$ cat src/rtl/led_display_pkg.sv
// Shared display types: column count and the top/bottom half-row colour planes.
package led_display_pkg;

    localparam int GL_NUM_COL_PIXELS = 64;

    typedef struct packed {
        logic [GL_NUM_COL_PIXELS-1:0] red;
        logic [GL_NUM_COL_PIXELS-1:0] green;
        logic [GL_NUM_COL_PIXELS-1:0] blue;
    } rgb_half_t;

    typedef struct packed {
        rgb_half_t top;
        rgb_half_t bot;
    } rgb_row_t;

    localparam int GL_RGB_ROW_W = $bits(rgb_row_t);

endpackage

$ cat src/rtl/led_display_col_shifter.sv
// Column shifter: walks a captured row out MSB column first, one sclk period per
// column, and flags the end of the last column's high phase.
module led_display_col_shifter
    import led_display_pkg::*;
#(
    parameter int SCLK_DIV = 2
) (
    input  logic       clk_in,
    input  logic       reset_in,
    input  logic       start_in,
    input  rgb_row_t   row_in,
    output logic       sclk_out,
    output logic [2:0] rgb_top_out,
    output logic [2:0] rgb_bot_out,
    output logic       done_out
);

    // Phase counter spans one full column (low phase then high phase).
    localparam int PHASE_W = $clog2(2 * SCLK_DIV);
    localparam int BIT_W   = $clog2(GL_NUM_COL_PIXELS);

    localparam logic [PHASE_W-1:0] PHASE_HIGH = PHASE_W'(SCLK_DIV - 1);
    localparam logic [PHASE_W-1:0] PHASE_LAST = PHASE_W'(2 * SCLK_DIV - 1);
    localparam logic [BIT_W-1:0]   BIT_FIRST  = BIT_W'(GL_NUM_COL_PIXELS - 1);

    logic               active_q, active_d;
    logic [PHASE_W-1:0] phase_q, phase_d;
    logic [BIT_W-1:0]   bit_q, bit_d;
    logic               sclk_q, sclk_d;
    logic [2:0]         rgb_top_q, rgb_top_d;
    logic [2:0]         rgb_bot_q, rgb_bot_d;

    function automatic logic [2:0] pick(input rgb_half_t half, input logic [BIT_W-1:0] idx);
        return {half.blue[idx], half.green[idx], half.red[idx]};
    endfunction

    // Next column data is loaded only at the start of a low phase; sclk rises mid-column.
    always_comb begin
        active_d  = active_q;
        phase_d   = phase_q;
        bit_d     = bit_q;
        sclk_d    = sclk_q;
        rgb_top_d = rgb_top_q;
        rgb_bot_d = rgb_bot_q;
        if (start_in) begin
            active_d  = 1'b1;
            phase_d   = '0;
            bit_d     = BIT_FIRST;
            sclk_d    = 1'b0;
            rgb_top_d = pick(row_in.top, BIT_FIRST);
            rgb_bot_d = pick(row_in.bot, BIT_FIRST);
        end else if (active_q) begin
            if (phase_q == PHASE_LAST) begin
                phase_d = '0;
                sclk_d  = 1'b0;
                if (bit_q == '0) begin
                    active_d  = 1'b0;
                    rgb_top_d = 3'b000;
                    rgb_bot_d = 3'b000;
                end else begin
                    bit_d     = bit_q - BIT_W'(1);
                    rgb_top_d = pick(row_in.top, bit_d);
                    rgb_bot_d = pick(row_in.bot, bit_d);
                end
            end else begin
                phase_d = phase_q + PHASE_W'(1);
                if (phase_q == PHASE_HIGH) begin
                    sclk_d = 1'b1;
                end
            end
        end
    end

    // Shifter state and pin registers; reset leaves the pins quiet.
    always_ff @(posedge clk_in or posedge reset_in) begin
        if (reset_in) begin
            active_q  <= 1'b0;
            phase_q   <= '0;
            bit_q     <= '0;
            sclk_q    <= 1'b0;
            rgb_top_q <= 3'b000;
            rgb_bot_q <= 3'b000;
        end else begin
            active_q  <= active_d;
            phase_q   <= phase_d;
            bit_q     <= bit_d;
            sclk_q    <= sclk_d;
            rgb_top_q <= rgb_top_d;
            rgb_bot_q <= rgb_bot_d;
        end
    end

    assign sclk_out    = sclk_q;
    assign rgb_top_out = rgb_top_q;
    assign rgb_bot_out = rgb_bot_q;
    assign done_out    = active_q && (phase_q == PHASE_LAST) && (bit_q == '0);

endmodule

$ cat src/rtl/led_display_row_driver.sv
// HUB75 row driver: accepts a row, shifts it out, then blank/latch/display
// before accepting the next one.
module led_display_row_driver
    import led_display_pkg::*;
#(
    parameter int SCLK_DIV     = 2,
    parameter int LATCH_CYCLES = 2,
    parameter int OE_CYCLES    = 1000
) (
    input  logic       clk_in,
    input  logic       reset_in,
    input  rgb_row_t   row_in,
    input  logic       row_valid_in,
    output logic       row_ready_out,
    input  logic [3:0] row_address_in,
    output logic       sclk_out,
    output logic [2:0] rgb_top_out,
    output logic [2:0] rgb_bot_out,
    output logic       latch_out,
    output logic       n_oe_out,
    output logic [3:0] addr_out
);

    typedef enum logic [2:0] {
        ST_IDLE,
        ST_SHIFT,
        ST_BLANK,
        ST_LATCH,
        ST_DISPLAY
    } state_t;

    // One counter serves both the latch pulse and the display window.
    localparam int HOLD_MAX = (LATCH_CYCLES > OE_CYCLES) ? LATCH_CYCLES : OE_CYCLES;
    localparam int HOLD_W   = $clog2(HOLD_MAX + 1);

    localparam logic [HOLD_W-1:0] LATCH_LAST = HOLD_W'(LATCH_CYCLES - 1);
    localparam logic [HOLD_W-1:0] OE_LAST    = HOLD_W'(OE_CYCLES - 1);

    state_t            state_q, state_d;
    rgb_row_t          row_q, row_d;
    logic [3:0]        pend_addr_q, pend_addr_d;
    logic [3:0]        addr_q, addr_d;
    logic [HOLD_W-1:0] hold_q, hold_d;
    logic              start_q, start_d;
    logic              ready_q, ready_d;
    logic              latch_q, latch_d;
    logic              n_oe_q, n_oe_d;
    logic              shift_done;

    led_display_col_shifter #(
        .SCLK_DIV(SCLK_DIV)
    ) u_col_shifter (
        .clk_in     (clk_in),
        .reset_in   (reset_in),
        .start_in   (start_q),
        .row_in     (row_q),
        .sclk_out   (sclk_out),
        .rgb_top_out(rgb_top_out),
        .rgb_bot_out(rgb_bot_out),
        .done_out   (shift_done)
    );

    // Row sequencing: capture, shift, blank with new address, latch, display.
    always_comb begin
        state_d     = state_q;
        row_d       = row_q;
        pend_addr_d = pend_addr_q;
        addr_d      = addr_q;
        hold_d      = hold_q;
        start_d     = 1'b0;
        ready_d     = ready_q;
        latch_d     = latch_q;
        n_oe_d      = n_oe_q;
        case (state_q)
            ST_IDLE: begin
                ready_d = 1'b1;
                if (row_valid_in && ready_q) begin
                    row_d       = row_in;
                    pend_addr_d = row_address_in;
                    start_d     = 1'b1;
                    ready_d     = 1'b0;
                    state_d     = ST_SHIFT;
                end
            end
            ST_SHIFT: begin
                if (shift_done) begin
                    addr_d  = pend_addr_q;
                    state_d = ST_BLANK;
                end
            end
            ST_BLANK: begin
                latch_d = 1'b1;
                hold_d  = '0;
                state_d = ST_LATCH;
            end
            ST_LATCH: begin
                if (hold_q == LATCH_LAST) begin
                    latch_d = 1'b0;
                    n_oe_d  = 1'b0;
                    hold_d  = '0;
                    state_d = ST_DISPLAY;
                end else begin
                    hold_d = hold_q + HOLD_W'(1);
                end
            end
            ST_DISPLAY: begin
                if (hold_q == OE_LAST) begin
                    n_oe_d  = 1'b1;
                    ready_d = 1'b1;
                    state_d = ST_IDLE;
                end else begin
                    hold_d = hold_q + HOLD_W'(1);
                end
            end
            default: begin
                state_d = ST_IDLE;
            end
        endcase
    end

    // Control registers; reset drops any captured row and blanks the panel.
    always_ff @(posedge clk_in or posedge reset_in) begin
        if (reset_in) begin
            state_q     <= ST_IDLE;
            row_q       <= '0;
            pend_addr_q <= 4'd0;
            addr_q      <= 4'd0;
            hold_q      <= '0;
            start_q     <= 1'b0;
            ready_q     <= 1'b0;
            latch_q     <= 1'b0;
            n_oe_q      <= 1'b1;
        end else begin
            state_q     <= state_d;
            row_q       <= row_d;
            pend_addr_q <= pend_addr_d;
            addr_q      <= addr_d;
            hold_q      <= hold_d;
            start_q     <= start_d;
            ready_q     <= ready_d;
            latch_q     <= latch_d;
            n_oe_q      <= n_oe_d;
        end
    end

    assign row_ready_out = ready_q;
    assign latch_out     = latch_q;
    assign n_oe_out      = n_oe_q;
    assign addr_out      = addr_q;

endmodule
$ cat config.mk
export PLATFORM = asap7
export DESIGN_NAME = led_display_row_driver
export DESIGN_NICKNAME = d
export VERILOG_FILES = /design/src/rtl/led_display_pkg.sv /design/src/rtl/led_display_col_shifter.sv /design/src/rtl/led_display_row_driver.sv
export SDC_FILE = /design/constraint.sdc
export NUM_CORES = 1
export LEC_CHECK = 0
export BUFFER_PORTS_ARGS = -buffer_cell BUFx2_ASAP7_75t_R
export CORE_ASPECT_RATIO = 1.1
export CORE_MARGIN = 1
export CORE_UTILIZATION = 45
export CORNER = TC
export DETAILED_ROUTE_END_ITERATION = 7
export HOLD_SLACK_MARGIN = 5.0
export PLACE_DENSITY = 0.81
export SYNTH_ARGS = -nofsm -noshare
export SYNTH_HDL_FRONTEND = slang
export SYNTH_SLANG_ARGS = --single-unit
$ cat constraint.sdc
# times in ps, capacitances in fF
create_clock -name clk_in -period 1660 [get_ports clk_in]
set_input_delay 0 -clock clk_in [delete_from_list [all_inputs] [get_ports clk_in]]
set_output_delay 0 -clock clk_in [all_outputs]
set_load 0.5 [all_outputs]
==> metrics.md, run 1 <==
| Metric | Value |
|---|---|
| CTS HTree Levels | 1 |
| Nets | 4,377 |
| CTS buffer count | 24 |
| Vias per inst | 7.30 |
| Flop pwr share | 36.3% |
| Antenna fix cells | 0 |
| Register area share after synthesis | 51.6% |
| Async SR Flop Fraction | 100% |
| Initial DRC count | 986 |
| DIE AREA | 804 µm² |
| Commonest cells after routing, fill and taps aside | BUFx2 (1,694), DFFASRHQNx1 (425), TIEHIx1 (425) |
| Setup bufs post-CTS | 0 |
| Chip width | 27.1 µm |
| Max_cap viols | 0 |
| Post_cts resized | 0 |
| Status | complete, but fails checks |
| Highest ir drop seen on vdd | 0.00174 V |
| Tot GR Track Use | 13.8% |
| Pwr Total | 1.72 mW |
| Vias in the first global route | 24,500 |
| HP Class | input pin to flip-flop |
| Final Critical Period | 678 ps |
| RSZ-0062 raised after global routing | no |
| Worst-margin pin slew | 410 ps |
| Syn_area_per_cell | 0.158 µm² |
| Critical Path AT | 758 ps |
| Worst Path Required | 1740 ps |
| Die Height | 29.6 µm |
| Grt ovf | 0 |
| CP Launch Type | flip-flop |
| DRC | 0 |
| Starting Density | 45.3% |
| Most common cell after layout, fill and taps aside | BUFx2 |
| P_sw | 606 µW |
| Cts hold-fix bufs | 585 |
| Remaining antenna violation count | 0 |
| Port bufs | 404 |
| Endpoints failing setup | 0 |
| Clk_skew | 10.1 ps |
| CP Capture Type | flip-flop |
| CTS tree | built |
| DR vias | 30,700 |
| Setup_tns | 0 ps |
| Fraction of layout cells with a size suffix above 1 | 59.7% |
| Total wire length | 11.3 mm |
| Internal Pwr Total | 1.12 mW |
| Ys Warns | 1 |
| Clk Latency, worst-skew pair | 102 ps |
| CTS max path bufs | 3 |
| Critical Path Fanout Max | 129 |
| Worst Hold Slack | -31.2 ps |
| Fillers | 2,480 |
| Reg clk slew, reported paths | 23 ps |
| Leakage | 341 nW |
| Max Freq | 1470 MHz |
| Final GP Congestion | 0.581 |
| Core area | 690 µm² |
| P per Cell Area | 3740 nW/µm² |
| Sw frac | 35.2% |
| HPWL Detailed | 5.76 mm |
| Synthesized area | 312 µm² |
| First-pass GRT wire length | 14.0 mm |
| Flop and latch count out of synthesis | 425 |
| Critical path type | flip-flop to flip-flop |
| IO Pins | 405 |
| Pre-antenna DRT Iters | 4 |
| Post-synthesis cell count | 1,979 |
| Comb power frac | 50.7% |
| # rows | 102 |
| Clock network power share | 13.0% |
| Fin crit share | 40.8% |
| Average routed wire per standard cell | 2.68 µm |
| Area growth syn-to-layout | 47.4% |
| Yosys cell types | 46 |
| Clock Tree Root | BUFx8 |
| R2R cell count | 8 |
| WHS Path Cells | 5 |
| Failing checks | negative hold slack, max-slew violations |
| Max Slew Vio Count | 106 |
| Clock sinks | 425 |
| Slew margin rel. | -28.0% |
| Fin. Hold Viols | 346 |
| Largest net degree at the start of global routing | 145 |
| Predominant post-synthesis flop cell | DFFASRHQNx1 |
[power groups by stage]
stage	Combinational [mW]	Clock (mW)	Sequential (mW)
global route	0.897	0.231	0.630
detailed placement	0.647	0	0.623
floorplan	0.573	0	0.612
finish	0.874	0.224	0.625
CTS	0.738	0.221	0.617
global placement	0.641	0	0.621
[synthesized netlist by cell type (2+ instances only)]
master | n | area [µm²]
DFFASRHQNx1 | 425 | 161
OA21x2 | 403 | 41.1
NAND2x1 | 391 | 34.2
BUFx2 | 126 | 9.19
AND2x2 | 102 | 8.92
AO21x1 | 89 | 7.79
INVx1 | 53 | 2.32
OR3x1 | 40 | 3.50
AO32x1 | 35 | 4.08
OR2x2 | 30 | 2.62
AND3x1 | 29 | 2.54
OA211x2 | 26 | 3.03
OA22x2 | 25 | 3.65
OAI22x1 | 24 | 3.50
AOI21x1 | 20 | 2.33
BUFx3 | 20 | 1.75
OA222x2 | 20 | 3.50
AO221x1 | 15 | 2.19
AOI211x1 | 14 | 2.45
AO22x1 | 10 | 1.31
AOI22x1 | 9 | 1.31
OR4x1 | 9 | 0.919
AND4x1 | 8 | 0.816
NOR2x1 | 7 | 0.612
XNOR2x2 | 6 | 0.962
BUFx6f | 5 | 0.729
XOR2x2 | 5 | 0.802
OAI21x1 | 4 | 0.467
AO211x2 | 3 | 0.700
AND2x4 | 2 | 0.292
AND3x4 | 2 | 0.408
AND5x1 | 2 | 0.233
AOI221x1 | 2 | 0.408
BUFx12f | 2 | 0.525
BUFx4f | 2 | 0.233
INVx2 | 2 | 0.117
NOR2x2 | 2 | 0.292
OR5x1 | 2 | 0.233
[metal layers]
| layer | vias to the layer above | GRT usage (%) | routed length (µm) |
|---|---|---|---|
| M7 | - | 0 | 3 |
| M6 | 2 | 0 | 8 |
| M5 | 8 | 3.53 | 540 |
| M4 | 510 | 3.92 | 1700 |
| M3 | 3623 | 29.8 | 5960 |
| M2 | 16200 | 30.2 | 3060 |
| M1 | 10400 | - | - |
[metrics by stage]
| step | instances | area (µm²) | hold slack (ps) | worst slack, ps | util (%) |
|---|---|---|---|---|---|
| 3_5_place_dp | 2875 | 356 | 27.2 | 1107 | 51.6 |
| 6_report | 4208 | 460 | -31.2 | 982 | 66.7 |
| 2_1_floorplan | 2403 | 331 | 5.87 | 49.3 | - |
| 4_1_cts | 3504 | 409 | -80.7 | 1102 | 59.3 |
| 5_1_grt | 4208 | 460 | -34.8 | 1030 | 66.7 |
| 3_3_place_gp | 2875 | 356 | 27.1 | 1112 | 51.6 |
[critical path: stages (launching register included)]
cell	delay (ps)
DFFASRHQNx1	87
AND3x1	42
NAND2x2	13
BUFx6f	47
BUFx6f	79
BUFx6f	91
NAND2x1	55
OA21x2	31
BUFx2	20
[cell type report]
| cell class | instances | area, µm² | share of cell area (%) |
|---|---|---|---|
| inverter | 56 | 2.55 | 0.554 |
| timing repair buffer | 1712 | 126 | 27.3 |
| tap | 204 | 5.95 | 1.29 |
| clock inverter | 14 | 1.74 | 0.377 |
| multi-input combinational | 1342 | 136 | 29.6 |
| clock buffer | 30 | 8.16 | 1.77 |
| sequential | 425 | 161 | 35.0 |
| tie | 425 | 18.6 | 4.04 |
[kinds of logic after synthesis]
family / after synthesis / share of synthesized area, %
flops: 425 / 51.6
simple gates: 628 / 17.9
buf+inv: 211 / 4.78
other cells: 1 / 0.0140
xor+xnor: 13 / 0.677
compound gates: 701 / 25.1
[sequential cells by signal (all words and copies together), names as in the netlist]
register                   flops
n_oe_out                       1
latch_out                      1
u_col_shifter.sclk_out         1
row_q                        384
u_col_shifter.rgb_top_out      3
u_col_shifter.phase_q          2
u_col_shifter.rgb_bot_out      3
addr_out                       4
u_col_shifter.bit_q            6
pend_addr_q                    4
u_col_shifter.active_q         1
start_q                        1
hold_q                        10
state_q                        3
row_ready_out                  1
[path summary, 6_finish.rpt]
check / start / to / slack (ps)
min in group asynchronous: reset_in / addr_out[1] / 8
hold / removal: row_in[142] / row_q[142] / -31
hold reg to reg: u_col_shifter.sclk_out / u_col_shifter.sclk_out / 61
setup / recovery: state_q[0] / row_q[242] / 982
max in group asynchronous: reset_in / row_q[106] / 1302
setup reg to reg: state_q[0] / row_q[242] / 982
Note: power is estimated with default switching activity, not from simulation.
==> inputs of run 2 (changes only) <==
ABC_AREA = 1   (was not set)
clock period = 545 ps   (was 1660 ps; I/O delays follow)
==> metrics.md, run 2 <==
| Metric | Value |
|---|---|
| # rows | 104 |
| Critical Path AT | 579 ps |
| P per Cell Area | 3200 nW/µm² |
| CTS buffer count | 24 |
| Vias per inst | 6.93 |
| Critical Path Fanout Max | 118 |
| Flop pwr share | 42.8% |
| Nets | 4,841 |
| Internal Pwr Total | 1.13 mW |
| Area growth syn-to-layout | 49.6% |
| Reg-to-Reg End | row_q[207] |
| WL M2 | 3.52 mm |
| HPWL Detailed | 6.63 mm |
| DIE AREA | 844 µm² |
| Slew margin rel. | -15.6% |
| Commonest cells after routing, fill and taps aside | BUFx2 (1,853), AO21x1 (425), DFFASRHQNx1 (425), TIEHIx1 (425), NOR2x1 (390) |
| Synth cell count leaders | AO21x1 (425), DFFASRHQNx1 (425), NOR2x1 (390) |
| Grt ovf | 0 |
| Ys Warns | 1 |
| Vias in the first global route | 25,300 |
| Worst Hold Slack | -30.4 ps |
| Hold path start | row_in[85] |
| Starting Density | 45.5% |
| Fin crit share | 90.1% |
| Hold endpoint | row_q[85] |
| Final Critical Period | 491 ps |
| Post-synthesis cell count | 2,282 |
| Max reg flops | 384 |
| Max Freq | 2040 MHz |
| CP Capture Type | flip-flop |
| Setup bufs post-CTS | 0 |
| Highest ir drop seen on vdd | 0.00216 V |
| Most common cell after layout, fill and taps aside | BUFx2 |
| Setup slack, reg-to-reg | 54 ps |
| Register area share after synthesis | 48.9% |
| Chip width | 27.8 µm |
| CTS max path bufs | 3 |
| CP Launch Type | flip-flop |
| Worst Path Required | 633 ps |
| Pre-antenna DRT Iters | 4 |
| Clk Latency, worst-skew pair | 104 ps |
| DRC | 0 |
| Share of the synthesized area in the top cell type | 48.9% |
| Comb power frac | 13.7% |
| Yosys cell types | 31 |
| Synth area leaders | DFFASRHQNx1 (49%), AO21x1 (11%), NOR2x1 (10%) |
| Largest net degree at the start of global routing | 206 |
| R2R cell count | 8 |
| DR vias | 32,800 |
| Reg clk slew, reported paths | 26 ps |
| Antenna fix cells | 0 |
| Setup_tns | 0 ps |
| Clock network power share | 43.4% |
| Max_cap viols | 0 |
| P_sw | 444 µW |
| Fraction of layout cells with a size suffix above 1 | 44.7% |
| Clk_skew | 12.7 ps |
| Total wire length | 11.6 mm |
| Clock sinks | 425 |
| Flop and latch count out of synthesis | 425 |
| Worst-margin pin slew | 370 ps |
| Initial DRC count | 963 |
| Status | complete, but fails checks |
| Remaining antenna violation count | 0 |
| DP Worst Slack | 91.4 ps |
| IO Pins | 405 |
| Syn_area_per_cell | 0.144 µm² |
| Leading area contributor after synthesis | DFFASRHQNx1 |
| Failing checks | negative hold slack, max-slew violations |
| Clock Tree Root | BUFx8 |
| RSZ-0062 raised after global routing | no |
| WHS Path Cells | 5 |
| Average routed wire per standard cell | 2.45 µm |
| Top flop regs | row_q (384), hold_q (10), u_col_shifter.bit_q (6) |
| Port bufs | 404 |
| Final WS setup | 53.7 ps |
| Fin. Hold Viols | 321 |
| M4 WL | 1.73 mm |
| R2r startpoint | row_ready_out |
| Endpoints failing setup | 0 |
| Critical path type | flip-flop to flip-flop |
| M3 wire length | 5.72 mm |
| Biggest register | row_q |
| Async SR Flop Fraction | 100% |
| First-pass GRT wire length | 14.8 mm |
| CTS tree | built |
| Tot GR Track Use | 14.0% |
| HP Class | input pin to flip-flop |
| Leakage | 451 nW |
| Synthesized area | 329 µm² |
| Max Slew Vio Count | 84 |
| Die Height | 30.4 µm |
| Predominant post-synthesis flop cell | DFFASRHQNx1 |
| Final GP Congestion | 0.609 |
| Core area | 723 µm² |
| Sw frac | 28.2% |
| CTS HTree Levels | 1 |
==> run 2: cell count changes after synthesis, moves of 78 or more <==
cell	change
NOR2x1	+383
OAI21x1	+78
AND3x1	+110
AOI21x1	+125
AND2x2	-84
INVx1	+130
OA21x2	-376
AO21x1	+336
NAND2x1	-269
==> run 2: kinds of logic (layout without fill, tap and decap cells) <==
group	after synthesis	in the layout	share of synthesized area (%)
buf+inv	353	2114	6.34
flops	425	425	48.9
simple gates	706	706	19.3
xor+xnor	8	8	0.390
other cells	1	425	0.0133
compound gates	789	789	25.0
==> run 2: repair_timing <==
action                                  in CTS  in global routing
hold buffers                               657                789
hold endpoints to repair                   499                604
endpoints found under the setup margin       0                  0
==> run 2: cell type report <==
class	instances	area, µm²
inverters	187	8.49
clock inverters	11	1.75
tie cells	425	18.6
fillers	3000	231
repair buffers	1884	139
multi-input cells	1503	147
well taps	261	7.61
flip-flops and latches	425	161
clock buffers	32	8.43
==> run 2: worst max-delay path, stage by stage, from the launching register on <==
cell and delay (ps):
DFFASRHQNx1 58, INVx1 19, AND2x2 45, AND2x2 61, BUFx10 53, BUFx24 63, NOR2x1 35, AO21x1 30
BUFx2 20
==> run 2: worst max path at each step <==
| stage | cells past startpoint | slack [ps] | start | to |
|---|---|---|---|---|
| floorplan | 1 | 4 | reset_in | n_oe_out |
| global route | 10 | 60 | u_col_shifter.bit_q[0] | u_col_shifter.rgb_bot_out[1] |
| detailed placement | 10 | 91 | u_col_shifter.bit_q[0] | u_col_shifter.rgb_top_out[1] |
| finish | 8 | 54 | row_ready_out | row_q[207] |
| CTS | 10 | 83 | u_col_shifter.bit_q[0] | u_col_shifter.rgb_bot_out[1] |
| global placement | 10 | 96 | u_col_shifter.bit_q[0] | u_col_shifter.rgb_bot_out[1] |
==> run 2: metal layers <==
| layer | vias up | part of all wire (%) | global-route usage [%] |
|---|---|---|---|
| M7 | - | 0.043 | 0.177 |
| M6 | 6 | 0.0086 | 0 |
| M5 | 8 | 5.2 | 4.01 |
| M4 | 480 | 15 | 4.79 |
| M3 | 3371 | 49 | 27.6 |
| M2 | 17400 | 30 | 32.7 |
| M1 | 11500 | - | - |
==> run 2: power groups by stage <==
stage	registers [mW]	clock network, mW	logic, mW
global route	0.675	0.709	0.224
global placement	0.695	0	0.0942
detailed placement	0.695	0	0.0940
floorplan	0.700	0	0.0350
finish	0.675	0.685	0.217
CTS	0.677	0.678	0.147
==> run 2: through the flow <==
| step | instances | total power, mW | cell area (µm²) | utilization [%] |
|---|---|---|---|---|
| 6_report | 4728 | 1.58 | 493 | 68.1 |
| 5_1_grt | 4728 | 1.61 | 493 | 68.1 |
| 4_1_cts | 3938 | 1.50 | 435 | 60.1 |
| 3_5_place_dp | 3238 | 0.789 | 376 | 52.1 |
| 3_3_place_gp | 3238 | 0.789 | 376 | 52.1 |
| 2_1_floorplan | 2706 | 0.735 | 348 | - |
